===== src/rtl/icache_tag_ctrl.sv =====
// icache_tag_ctrl
//   Lookup/maintenance controller for the two-way instruction-cache tag store.
//   Drives index and write strobes of two per-way {tag,valid} RAMs (1-cycle
//   synchronous read, valid bits not reset), clears all valid bits after
//   reset, services refills and set invalidations, and turns the RAM read-back
//   into hit / hit-way / victim-way results one cycle after a lookup accept.
//
// Ports
//   clk, resetn                     clock, async active-low reset
//   req_valid/req_ready             lookup handshake
//   req_index, req_tag              lookup set index and physical tag
//   resp_valid/hit/way/victim       lookup result (cycle after accept)
//   refill_valid/index/tag/way      refill write (highest priority)
//   inv_valid, inv_index            invalidate both ways of a set
//   init_done                       valid-clear sweep finished
//   tagv_en, tag_wen, val_wen       RAM enable and per-way write strobes
//   tagv_index, tagv_wtag,
//   tagv_wvalid                     RAM index and write data
//   tagv_back0, tagv_back1          RAM read-back {tag[19:0], valid}
module icache_tag_ctrl #(
    parameter  int unsigned LINE = 128,
    localparam int unsigned IW   = $clog2(LINE)
) (
    input  logic          clk,
    input  logic          resetn,
    input  logic          req_valid,
    output logic          req_ready,
    input  logic [IW-1:0] req_index,
    input  logic [19:0]   req_tag,
    output logic          resp_valid,
    output logic          resp_hit,
    output logic          resp_way,
    output logic          resp_victim,
    input  logic          refill_valid,
    input  logic [IW-1:0] refill_index,
    input  logic [19:0]   refill_tag,
    input  logic          refill_way,
    input  logic          inv_valid,
    input  logic [IW-1:0] inv_index,
    output logic          init_done,
    output logic          tagv_en,
    output logic [1:0]    tag_wen,
    output logic [1:0]    val_wen,
    output logic [IW-1:0] tagv_index,
    output logic [19:0]   tagv_wtag,
    output logic          tagv_wvalid,
    input  logic [20:0]   tagv_back0,
    input  logic [20:0]   tagv_back1
);

    typedef enum logic {INIT, RUN} state_e;

    state_e          state_q, state_d;
    logic [IW-1:0]   cnt_q, cnt_d;
    logic [LINE-1:0] lru_q;

    // Lookup stage-1 register: the request whose RAM read is in flight.
    logic            s1_valid_q, s1_valid_d;
    logic [IW-1:0]   s1_index_q, s1_index_d;
    logic [19:0]     s1_tag_q,   s1_tag_d;

    logic            hit0, hit1;
    logic            refill_fire;

    // Control / RAM port: one operation per cycle, refill > invalidate > lookup.
    always_comb begin
        state_d     = state_q;
        cnt_d       = cnt_q;
        s1_valid_d  = 1'b0;
        s1_index_d  = s1_index_q;
        s1_tag_d    = s1_tag_q;
        tagv_en     = 1'b0;
        tag_wen     = '0;
        val_wen     = '0;
        tagv_index  = cnt_q;
        tagv_wtag   = '0;
        tagv_wvalid = 1'b0;
        req_ready   = 1'b0;
        init_done   = 1'b0;
        refill_fire = 1'b0;

        case (state_q)
            INIT: begin
                tagv_en    = 1'b1;
                val_wen    = 2'b11;
                tagv_index = cnt_q;
                cnt_d      = cnt_q + 1'b1;
                if (cnt_q == IW'(LINE - 1)) begin
                    state_d = RUN;
                end
            end
            RUN: begin
                init_done = 1'b1;
                req_ready = !refill_valid && !inv_valid;
                if (refill_valid) begin
                    refill_fire = 1'b1;
                    tagv_en     = 1'b1;
                    tagv_index  = refill_index;
                    tag_wen     = refill_way ? 2'b10 : 2'b01;
                    val_wen     = refill_way ? 2'b10 : 2'b01;
                    tagv_wtag   = refill_tag;
                    tagv_wvalid = 1'b1;
                end else if (inv_valid) begin
                    tagv_en     = 1'b1;
                    tagv_index  = inv_index;
                    val_wen     = 2'b11;
                end else if (req_valid) begin
                    tagv_en     = 1'b1;
                    tagv_index  = req_index;
                    s1_valid_d  = 1'b1;
                    s1_index_d  = req_index;
                    s1_tag_d    = req_tag;
                end
            end
        endcase
    end

    // Compare stage: purely combinational from the RAM read-back.
    always_comb begin
        hit0        = tagv_back0[0] && (tagv_back0[20:1] == s1_tag_q);
        hit1        = tagv_back1[0] && (tagv_back1[20:1] == s1_tag_q);
        resp_valid  = s1_valid_q;
        resp_hit    = hit0 || hit1;
        resp_way    = !hit0;
        if (!tagv_back0[0]) begin
            resp_victim = 1'b0;
        end else if (!tagv_back1[0]) begin
            resp_victim = 1'b1;
        end else begin
            resp_victim = lru_q[s1_index_q];
        end
    end

    always_ff @(posedge clk or negedge resetn) begin
        if (!resetn) begin
            state_q    <= INIT;
            cnt_q      <= '0;
            s1_valid_q <= 1'b0;
            s1_index_q <= '0;
            s1_tag_q   <= '0;
        end else begin
            state_q    <= state_d;
            cnt_q      <= cnt_d;
            s1_valid_q <= s1_valid_d;
            s1_index_q <= s1_index_d;
            s1_tag_q   <= s1_tag_d;
        end
    end

    // The refill update is written last so it overrides a same-index hit update.
    always_ff @(posedge clk or negedge resetn) begin
        if (!resetn) begin
            lru_q <= '0;
        end else begin
            if (s1_valid_q && resp_hit) begin
                lru_q[s1_index_q] <= ~resp_way;
            end
            if (refill_fire) begin
                lru_q[refill_index] <= ~refill_way;
            end
        end
    end

endmodule


===== config.mk =====
export PLATFORM = ihp-sg13g2
export DESIGN_NAME = icache_tag_ctrl
export DESIGN_NICKNAME = d
export VERILOG_FILES = /design/src/rtl/icache_tag_ctrl.sv
export SDC_FILE = /design/constraint.sdc
export NUM_CORES = 1
export LEC_CHECK = 0
export BUFFER_PORTS_ARGS = -buffer_cell sg13g2_buf_2
export CORE_ASPECT_RATIO = 1.4
export CORE_MARGIN = 24
export CORE_UTILIZATION = 30
export CTS_BUF_LIST = sg13g2_buf_16
export DETAILED_ROUTE_END_ITERATION = 8
export PLACE_DENSITY_LB_ADDON = 0.1
export REMOVE_ABC_BUFFERS = 1
export SYNTH_ARGS = -nofsm -noshare
export SYNTH_HDL_FRONTEND = slang
export SYNTH_SLANG_ARGS = --single-unit

===== constraint.sdc =====
create_clock -name clk -period 5.4 [get_ports clk]
set_input_delay 1.62 -clock clk [delete_from_list [all_inputs] [get_ports clk]]
set_output_delay 1.62 -clock clk [all_outputs]
set_load 0.01 [all_outputs]

==> results of run 1 <==
## layout by cell type (no fill, tap or decap), types with 13 or more instances in the layout
cell type,netlist,layout
o21ai_1,203,203
dfrbpq_1,164,164
xnor2_1,25,25
a221oi_1,13,13
nand3_1,187,187
buf_2,24,147
nor4_1,23,23
a21oi_1,29,29
nor2b_1,28,28
buf_16,0,49
a22oi_1,109,109
buf_1,118,198
inv_1,12,16
nand2b_1,20,20
nor2_1,266,266
mux2_1,45,45
nand2_1,106,106
mux4_1,13,13
and2_1,58,58
xor2_1,23,23
or2_1,41,41
## power breakdown
group          internal (W)  switching (W)
combinational     0.0000637       0.000107
clock               0.00132       0.000520
sequential          0.00165     0.00000582
## worst register-to-register path: cells and delay by family, from the launching register on
| kind | cells | stage delay, ns |
|---|---|---|
| AO/OA/AOI/OAI | 1 | 0.09 |
| buffers and inverters | 5 | 1.14 |
| flip-flops | 1 | 0.31 |
| AND/OR/NAND/NOR | 3 | 0.93 |
## state kept, by name, summed over array words and instances (netlist names)
name,flops
cnt_q,7
s1_tag_q,20
lru_q,128
state_q,1
resp_valid,1
s1_index_q,7
## cell type report
class | count | area (um2) | share of cell area
multi-input combinational | 1247 | 12200 | 0.482
sequential | 164 | 8030 | 0.317
timing repair buffer | 345 | 2770 | 0.109
clock buffer | 49 | 2220 | 0.0877
inverter | 13 | 76.2 | 0.00301
clock inverter | 4 | 21.8 | 0.000859
## worst min-delay path by stage
stage                         startpoint              endpoint  slack [ns]  cells past startpoint
global placement     lru_q[80]$_DFF_PN0_   lru_q[80]$_DFF_PN0_        0.29                      2
CTS                  lru_q[80]$_DFF_PN0_   lru_q[80]$_DFF_PN0_        0.30                      2
finish              lru_q[124]$_DFF_PN0_  lru_q[124]$_DFF_PN0_        0.30                      2
global route         lru_q[88]$_DFF_PN0_   lru_q[88]$_DFF_PN0_        0.31                      2
floorplan           cnt_q[3]$_DFFE_PN0N_  cnt_q[3]$_DFFE_PN0N_        0.27                      1
detailed placement   lru_q[80]$_DFF_PN0_   lru_q[80]$_DFF_PN0_        0.29                      2
## per-stage QoR
| step | total power [W] | util | std cells | hold WS (ns) | cell area (um2) |
|---|---|---|---|---|---|
| floorplan | 0.00174 | - | 1424 | 0.270 | 20300 |
| global placement | 0.00183 | 0.324 | 1769 | 0.292 | 23100 |
| detailed placement | 0.00183 | 0.324 | 1769 | 0.295 | 23100 |
| CTS | 0.00367 | 0.355 | 1822 | 0.302 | 25300 |
| global route | 0.00374 | 0.355 | 1822 | 0.312 | 25300 |
| finish | 0.00366 | 0.355 | 1822 | 0.302 | 25300 |
## metal layers
metal,GRT usage,share of wire,routed length [um],vias to the layer above
Metal1,-,-,-,6163
Metal2,0.240,0.51,37200,6284
Metal3,0.139,0.42,30900,490
Metal4,0.00652,0.065,4760,16
Metal5,0.000576,0.0027,196,-
## cells by family (layout without fill, tap and decap cells)
kind of cell              after synthesis  count (layout)  synth area share
DFF                                   164             164             0.369
muxes                                  59              59            0.0612
buffers and inverters                 174             411            0.0697
AOI/OAI and AO/OA                     361             361             0.164
and+or+nand+nor                       779             779             0.304
xor gates and xnor gates               48              48            0.0320
==> metrics.md, run 1 <==
| Metric | Value |
|---|---|
| Setup crit start | `tagv_back0[16]` |
| #FFs+latches synth | `164` |
| Worst r2r path cells | `9` |
| Port-buffer cells | `147` |
| Number of global-route vias before repair | `12678` |
| Failing checks | `fanout limit` |
| Fin Clk Skew | `0.00891 ns` |
| CP max stage delay | `0.27 ns` |
| Pwr/cell area | `144 nW/um2` |
| Synth Area per Inst | `13.7 um2` |
| First-pass GRT wire length | `104000 um` |
| Max-Cap Viols | `0` |
| Crit Reg-Reg Endpoint | `lru_q[15]$_DFF_PN0_` |
| Global route overflow | `0` |
| Core region area | `between 70000 and 80000 um2` |
| # clock sinks | `164` |
| Register area share after synthesis | `0.369` |
| # rows | `83` |
| Slew at the pin closest to its max-slew limit | `0.799 ns` |
| Maximum fanout along the worst path | `2` |
| Antenna violations before repair | `0` |
| Largest net degree at the start of global routing | `17` |
| Iteration-0 DRC Markers | `996` |
| Die height | `367 um` |
| Crit Reg-Reg Startpoint | `s1_index_q[1]$_DFFE_PN0P_` |
| Maximum clock path buffer count | `3` |
| Share of the clock period used by the worst path | `0.794` |
| Initial Utilization | `0.305` |
| Die Wd | `276 um` |
| First-pass DRT Iterations | `5` |
| Hold Path Class | `flip-flop to flip-flop` |
| Crit start category | `input pin` |
| Max-fanout violation count | `1` |
| Unrepaired setup endpoints after global routing | `false` |
| Post-synth top flop | `dfrbpq_1` |
| Setup bufs post-CTS | `0` |
| Post-route ant nets | `0` |
| PostCTS Resize Cnt | `0` |
| H-Tree Depth | `5` |
| Number of vias per cell | `just over 7` |
| Maximum clock frequency | `233 MHz` |
| CP Class | `input pin to output pin` |
| Synth cell count leaders | `nor2_1, o21ai_1, nand3_1, dfrbpq_1, buf_1` |
| Slew Limit Fails | `0` |
| Share of the synthesized area in the top cell type | `0.369` |
| Post-DP HPWL | `57500 um` |
| Worst Path Buf+Inv | `2` |
| R2r setup slk | `~2.8 ns` |
| Cell variety after synth | `39` |
| Crit path capture | `resp_hit` |
| Final antenna diode count | `0` |
| Crit path cell chain | `buf_2 > xnor2_1 > nand4_1 > nor4_1 > nand4_1 > o21ai_1 > buf_2` |
| Full die area | `101000 um2` |
| Vias | `12953` |
| YS warnings | `1` |
| Gpl congestion | `0.582` |
| Share of layout cells above drive strength 1 | `0.117` |
| Nets | `1929` |
| CP Depth | `7` |
| I/O Pins | `between 100 and 150` |
| Filler cells | `4719` |
| TritonCTS clock tree | `built` |
| Post-Syn Area | `21800 um2` |
| DRT Wirelength | `73000 um` |
| Worst slew margin | `0.681` |
| Post-layout minimum cycle time | `4.29 ns` |
| Inserted Clock Buffers | `49` |
| Status | `finished, violations left` |
| CP Data Required Time | `3.78 ns` |
| Most frequent cell after synthesis | `nor2_1` |
| Peak VDD IR | `2.56 mV` |
| Final setup viols | `0` |
| Dpl ws | `between 1 and 1.5 ns` |
| Global-route total usage across every layer | `0.0936` |
| CTS root buffer | `buf_16` |
| Drt wl/cell | `40.1 um` |
| Arrival time worst endpoint | `2.67 ns` |
| Hold Buf Count CTS | `0` |
| Final TNS setup | `0 ns` |
| Synthesized instance count | `1585` |
| Crit. End Element | `output pin` |
| Post-layout worst setup margin | `about 1.1 ns` |
| Clock Latency Late Sink | `around 0.30 ns` |
| Clock transition at path regs | `0.02 ns` |
| Leak | `roughly 3000 nW` |
| Slowest CP cell | `nand4_1` |
| Area delta synth->final | `16.4%` |
| Tapcells | `0` |
| Remaining DRCs | `0` |
| Top cells by area, synth | `dfrbpq_1, nor2_1, o21ai_1` |
| CP top delay family | `simple AND/OR/NAND/NOR gates` |
| Area leader, netlist | `dfrbpq_1` |
| Final Hold Viols | `0` |
(Power assumes the default switching activity.)
==> run 2, diff against run 1 <==
clock period = 4.19 ns   (was 5.4 ns; I/O delays follow)
==> run 2 against run 1 <==
- the run still ends with fanout limit unresolved
- clock power increased by 28%
- utilization increased by 0.10 points
- register-to-register slack got worse by 0.99 ns
- global-route usage decreased by 0.055 points
- largest power group unchanged
- final cell count increased by 0.33%
- worst hold slack got worse by 0.0030 ns
- sequential share of layout area decreased by 0.090 points
- wire length decreased by 0.68%
- total power increased by 28%
- combinational power increased by 29%
==> metrics.md, run 2 (synthesis gave the netlist of run 1 again) <==
| Metric | Value |
|---|---|
| Share of the clock period used by the worst path | `0.849` |
| H-Tree Depth | `5` |
| Inserted Clock Buffers | `49` |
| Initial Utilization | `0.305` |
| Most frequent cells in the layout | `nor2_1, o21ai_1, buf_1, nand3_1, dfrbpq_1` |
| First-pass DRT Iterations | `4` |
| Hold Buf Count CTS | `0` |
| Maximum clock path buffer count | `3` |
| Clock transition at path regs | `0.02 ns` |
| Crit. End Element | `output pin` |
| Core region area | `71400 um2` |
| Worst Path Buf+Inv | `4` |
| Die height | `367 um` |
| Drt wl/cell | `39.7 um` |
| CP Depth | `11` |
| CP Data Required Time | `2.93 ns` |
| Fin Clk Skew | `0.00482 ns` |
| Most common cell after layout, fill and taps aside | `nor2_1` |
| R2r setup slk | `1.83 ns` |
| Failing checks | `fanout limit` |
| Area delta synth->final | `16.7%` |
| Peak VDD IR | `3.78 mV` |
| Crit path capture | `resp_victim` |
| Post-layout minimum cycle time | `~3.6 ns` |
| CP top delay family | `buffers and inverters` |
| TritonCTS clock tree | `built` |
| Worst slew margin | `0.746` |
| Top Registers | `lru_q: 128 flops, s1_tag_q: 20 flops` |
| Post-DP HPWL | `about 58000 um` |
| Final Non-Filler Cells | `1828` |
| I/O Pins | `148` |
| Antenna violations before repair | `0` |
| Unrepaired setup endpoints after global routing | `false` |
| Crit path cell chain | `buf_1 > buf_1 > buf_1 > and2_1 > a221oi_1 > a21oi_1 > nor3_1 > o21ai_1 > nand4_1 > a21oi_1 > buf_2` |
| Nets | `1935` |
| Number of vias per cell | `7.02` |
| Setup bufs post-CTS | `0` |
| Slew at the pin closest to its max-slew limit | `approximately 0.64 ns` |
| Maximum clock frequency | `between 200 and 300 MHz` |
| Max-Cap Viols | `0` |
| First-pass GRT wire length | `between 100000 and 150000 um` |
| Final antenna diode count | `0` |
| Clock Latency Late Sink | `roughly 0.30 ns` |
| Largest reg by FF count | `lru_q` |
| Gpl congestion | `0.593` |
| Crit Reg-Reg Endpoint | `lru_q[19]$_DFF_PN0_` |
| Crit Reg-Reg Startpoint | `s1_tag_q[13]$_DFFE_PN0P_` |
| CP Class | `flip-flop to output pin` |
| Number of global-route vias before repair | `12632` |
| Leak | `2990 nW` |
| CTS root buffer | `buf_16` |
| Final setup viols | `0` |
| PostCTS Resize Cnt | `0` |
| # rows | `between 80 and 90` |
| Setup crit start | `s1_index_q[0]$_DFFE_PN0P_` |
| Slew Limit Fails | `0` |
| Maximum fanout along the worst path | `7` |
| Tapcells | `0` |
| Crit start category | `flip-flop` |
| Final Hold Viols | `0` |
| Post-route ant nets | `0` |
| # clock sinks | `between 150 and 200` |
| Largest net degree at the start of global routing | `17` |
| Full die area | `101000 um2` |
| Iteration-0 DRC Markers | `918` |
| Global-route total usage across every layer | `0.0930` |
| Share of layout cells above drive strength 1 | `0.124` |
| Max-fanout violation count | `1` |
| Die Wd | `276 um` |
| Filler cells | `4696` |
| Number of instances in the placed design | `1775` |
| Pwr/cell area | `185 nW/um2` |
| Vias | `roughly 13000` |
| Status | `finished, violations left` |
| Worst r2r path cells | `11` |
| Max reg flops | `128` |
| DRT Wirelength | `72500 um` |
| Remaining DRCs | `0` |
| CP max stage delay | `0.29 ns` |
| Port-buffer cells | `147` |
| Arrival time worst endpoint | `2.30 ns` |
| Hold Path Class | `flip-flop to flip-flop` |
| Final TNS setup | `0 ns` |
| Slowest CP cell | `nand4_1` |
| Global route overflow | `0` |
| CP most frequent cell | `buf_1` |
[run 2: worst min-delay path by stage]
| stage | slack, ns | end | startpoint | cells past startpoint |
|---|---|---|---|---|
| 6_report | 0.30 | lru_q[104]$_DFF_PN0_ | lru_q[104]$_DFF_PN0_ | 2 |
| 5_1_grt | 0.31 | lru_q[120]$_DFF_PN0_ | lru_q[120]$_DFF_PN0_ | 2 |
| 4_1_cts | 0.30 | lru_q[34]$_DFF_PN0_ | lru_q[34]$_DFF_PN0_ | 2 |
| 3_5_place_dp | 0.29 | lru_q[34]$_DFF_PN0_ | lru_q[34]$_DFF_PN0_ | 2 |
| 2_1_floorplan | 0.27 | cnt_q[3]$_DFFE_PN0N_ | cnt_q[3]$_DFFE_PN0N_ | 1 |
| 3_3_place_gp | 0.29 | lru_q[103]$_DFF_PN0_ | lru_q[103]$_DFF_PN0_ | 2 |
[run 2: final cells by class]
type                            count  area (um2)  share of cell area
Multi-Input combinational cell   1247       12200               0.481
Sequential cell                   164        8030               0.316
Timing Repair Buffer              351        2840               0.112
Inverter                           13        76.2             0.00300
Clock buffer                       49        2220              0.0874
Clock inverter                      4        21.8            0.000857
[run 2: power by group]
group / total, W / switching, W / internal, W
Clock: 0.00235 / 0.000652 / 0.00170
Sequential: 0.00213 / 0.00000633 / 0.00212
Combinational: 0.000220 / 0.000137 / 0.0000823
[run 2: per-stage QoR]
| stage | total power [W] | hold WS (ns) | area (um2) | util | worst slack (ns) |
|---|---|---|---|---|---|
| after floorplan | 0.00224 | 0.270 | 20300 | - | 0.176 |
| after global placement | 0.00236 | 0.290 | 23200 | 0.325 | 0.745 |
| after detailed placement | 0.00236 | 0.293 | 23200 | 0.325 | 0.733 |
| after CTS | 0.00472 | 0.300 | 25400 | 0.356 | 0.634 |
| after global routing | 0.00481 | 0.311 | 25400 | 0.356 | 0.456 |
| final | 0.00470 | 0.299 | 25400 | 0.356 | 0.635 |
[run 2: worst reg2reg max path, stage delays in order, from the launching register on]
cell	delay (ns)
dfrbpq_1	0.23
xor2_1	0.13
nor4_1	0.31
nor2b_2	0.21
a22oi_1	0.27
buf_1	0.23
buf_1	0.20
buf_1	0.20
buf_1	0.19
or2_1	0.14
nand3_1	0.05
nand3_1	0.09
[run 2: metal layers]
metal	up-vias	wire length [um]	GRT usage
Metal1	6171	-	-
Metal2	6175	36600	0.236
Metal3	484	31000	0.140
Metal4	10	4830	0.00759
Metal5	-	45	0
==> run 3, diff against run 2 <==
clock period = 3.1 ns   (was 4.19 ns; I/O delays follow)
==> run 3 against run 2 <==
- the run still ends with fanout limit unresolved
- sequential power increased by 35%
- worst setup slack worse by 0.47 ns
- final cell count up 1.5%
- critical endpoint unchanged
- largest cell class unchanged
- largest power group unchanged
==> metrics.md, run 3 (synthesis gave the netlist of run 1 again) <==
| Metric | Value |
|---|---|
| Antenna violations before repair | `0` |
| Iteration-0 DRC Markers | `roughly 880` |
| Global-route total usage across every layer | `0.0949` |
| Largest reg by FF count | `lru_q` |
| Top Registers | `lru_q: 128 flops, s1_tag_q: 20 flops` |
| Crit start category | `flip-flop` |
| Number of vias per cell | `just under 7` |
| Post-route ant nets | `0` |
| Gpl congestion | `around 0.58` |
| Core region area | `71400 um2` |
| CTS root buffer | `buf_16` |
| Initial Utilization | `0.305` |
| Maximum fanout along the worst path | `8` |
| Power Total | `0.00637 W` |
| Remaining DRCs | `0` |
| Max-fanout violation count | `1` |
| Vias | `12870` |
| Status | `finished, violations left` |
| Worst r2r path cells | `8` |
| TritonCTS clock tree | `built` |
| Max reg flops | `128` |
| Drt wl/cell | `39.9 um` |
| Crit. End Element | `output pin` |
| Finished Core Util | `0.361` |
| Nets | `around 2000` |
| CP Data Required Time | `2.17 ns` |
| First-pass DRT Iterations | `4` |
| Placed cell area | `approximately 23000 um2` |
| DRT Wirelength | `74100 um` |
| Die Wd | `about 280 um` |
| Largest net degree at the start of global routing | `17` |
| H-Tree Depth | `5` |
| Worst hold slack | `0.301 ns` |
| First-pass GRT wire length | `105000 um` |
| Slew at the pin closest to its max-slew limit | `between 0.4 and 0.5 ns` |
| Most common cell after layout, fill and taps aside | `nor2_1` |
| Full die area | `101000 um2` |
| Area delta synth->final | `18.2%` |
| Arrival time worst endpoint | `~2 ns` |
| Clock Latency Late Sink | `about 0.30 ns` |
| Leak | `between 2000 and 3000 nW` |
| Die height | `between 300 and 400 um` |
| # clock sinks | `approximately 160` |
| I/O Pins | `148` |
| Tapcells | `0` |
| Final antenna diode count | `0` |
| Most frequent cells in the layout | `nor2_1, o21ai_1, buf_1, nand3_1, buf_2` |
| Worst slew margin | `0.804` |
| Hold Path Class | `flip-flop to flip-flop` |
| Clock transition at path regs | `0.02 ns` |
| Fin area | `25700 um2` |
| WL Metal4 | `4260 um` |
| Maximum clock path buffer count | `3` |
| Global route overflow | `0` |
| Post-layout minimum cycle time | `roughly 2.9 ns` |
| Pwr/cell area | `247 nW/um2` |
| Share of the clock period used by the worst path | `0.947` |
| Share of layout cells above drive strength 1 | `0.134` |
| Metal3 WL | `31800 um` |
| Peak VDD IR | `3.89 mV` |
| Final Hold Viols | `0` |
| Port-buffer cells | `147` |
| Slew Limit Fails | `0` |
| # rows | `a little over 80` |
| Number of global-route vias before repair | `roughly 13000` |
| Final TNS setup | `0 ns` |
| Hold path depth | `2` |
| Post-DP HPWL | `59000 um` |
| Inserted Clock Buffers | `49` |
| Fin Clk Skew | `0.00632 ns` |
| Maximum clock frequency | `341 MHz` |
| Unrepaired setup endpoints after global routing | `false` |
| Filler cells | `4710` |
| Failing checks | `fanout limit` |
| Wl on Metal2 | `38000 um` |
| Final setup viols | `0` |
| CP Class | `flip-flop to output pin` |
| Max-Cap Viols | `0` |
run 3: changes by cell type in the layout (fill, tap and decap cells not counted):
cell,previous run,this run
buf_4,1,4
inv_2,0,1
inv_1,16,15
buf_1,191,198
buf_2,159,173
buf_8,0,4
run 3: worst paths after layout:
path	slack, ns	from	end
max	0.17	s1_index_q[1]$_DFFE_PN0P_	resp_victim
min	0.30	lru_q[120]$_DFF_PN0_	lru_q[120]$_DFF_PN0_
max reg2reg	0.90	s1_index_q[1]$_DFFE_PN0P_	lru_q[78]$_DFF_PN0_
min reg2reg	0.30	lru_q[120]$_DFF_PN0_	lru_q[120]$_DFF_PN0_
max in group asynchronous	1.40	resetn	lru_q[121]$_DFF_PN0_
min in group asynchronous	0.89	resetn	lru_q[10]$_DFF_PN0_
run 3: final cells by class:
| class | instances | area, um2 | share of cell area |
|---|---|---|---|
| clock buffer | 49 | 2220 | 0.0864 |
| clock inverter | 4 | 21.8 | 0.000846 |
| timing repair buffer | 379 | 3160 | 0.123 |
| inverter | 13 | 78.0 | 0.00303 |
| sequential | 164 | 8030 | 0.312 |
| multi-input combinational | 1247 | 12200 | 0.475 |
run 3: through the flow:
stage          cells  worst slack [ns]
3_3_place_gp    1803             0.306
6_report        1856             0.165
4_1_cts         1856            0.0131
2_1_floorplan   1424            -0.260
5_1_grt         1856            0.0230
3_5_place_dp    1803             0.302
run 3: where the power goes:
part | internal (W) | switching, W
sequential | 0.00287 | 0.00000842
clock | 0.00229 | 0.000893
combinational | 0.000113 | 0.000189
total | 0.00527 | 0.00109
run 3: routing by layer:
metal | part of all wire | global-route usage
Metal2 | 0.51 | 0.241
Metal3 | 0.43 | 0.143
Metal4 | 0.057 | 0.00742
Metal5 | 0.00049 | 0
run 3: critical path, stage by stage (launching register included):
cell      delay (ns)
dfrbpq_1        0.31
buf_1           0.38
mux4_1          0.35
and2_1          0.09
a21oi_1         0.09
a22oi_1         0.10
a221oi_1        0.17
a21oi_1         0.12
buf_2           0.12
run 3: what timing repair did:
action	in CTS	in global routing
hold buffers	0	0
setup buffers	0	0
resized for setup	0	5
endpoints found under the setup margin	0	1
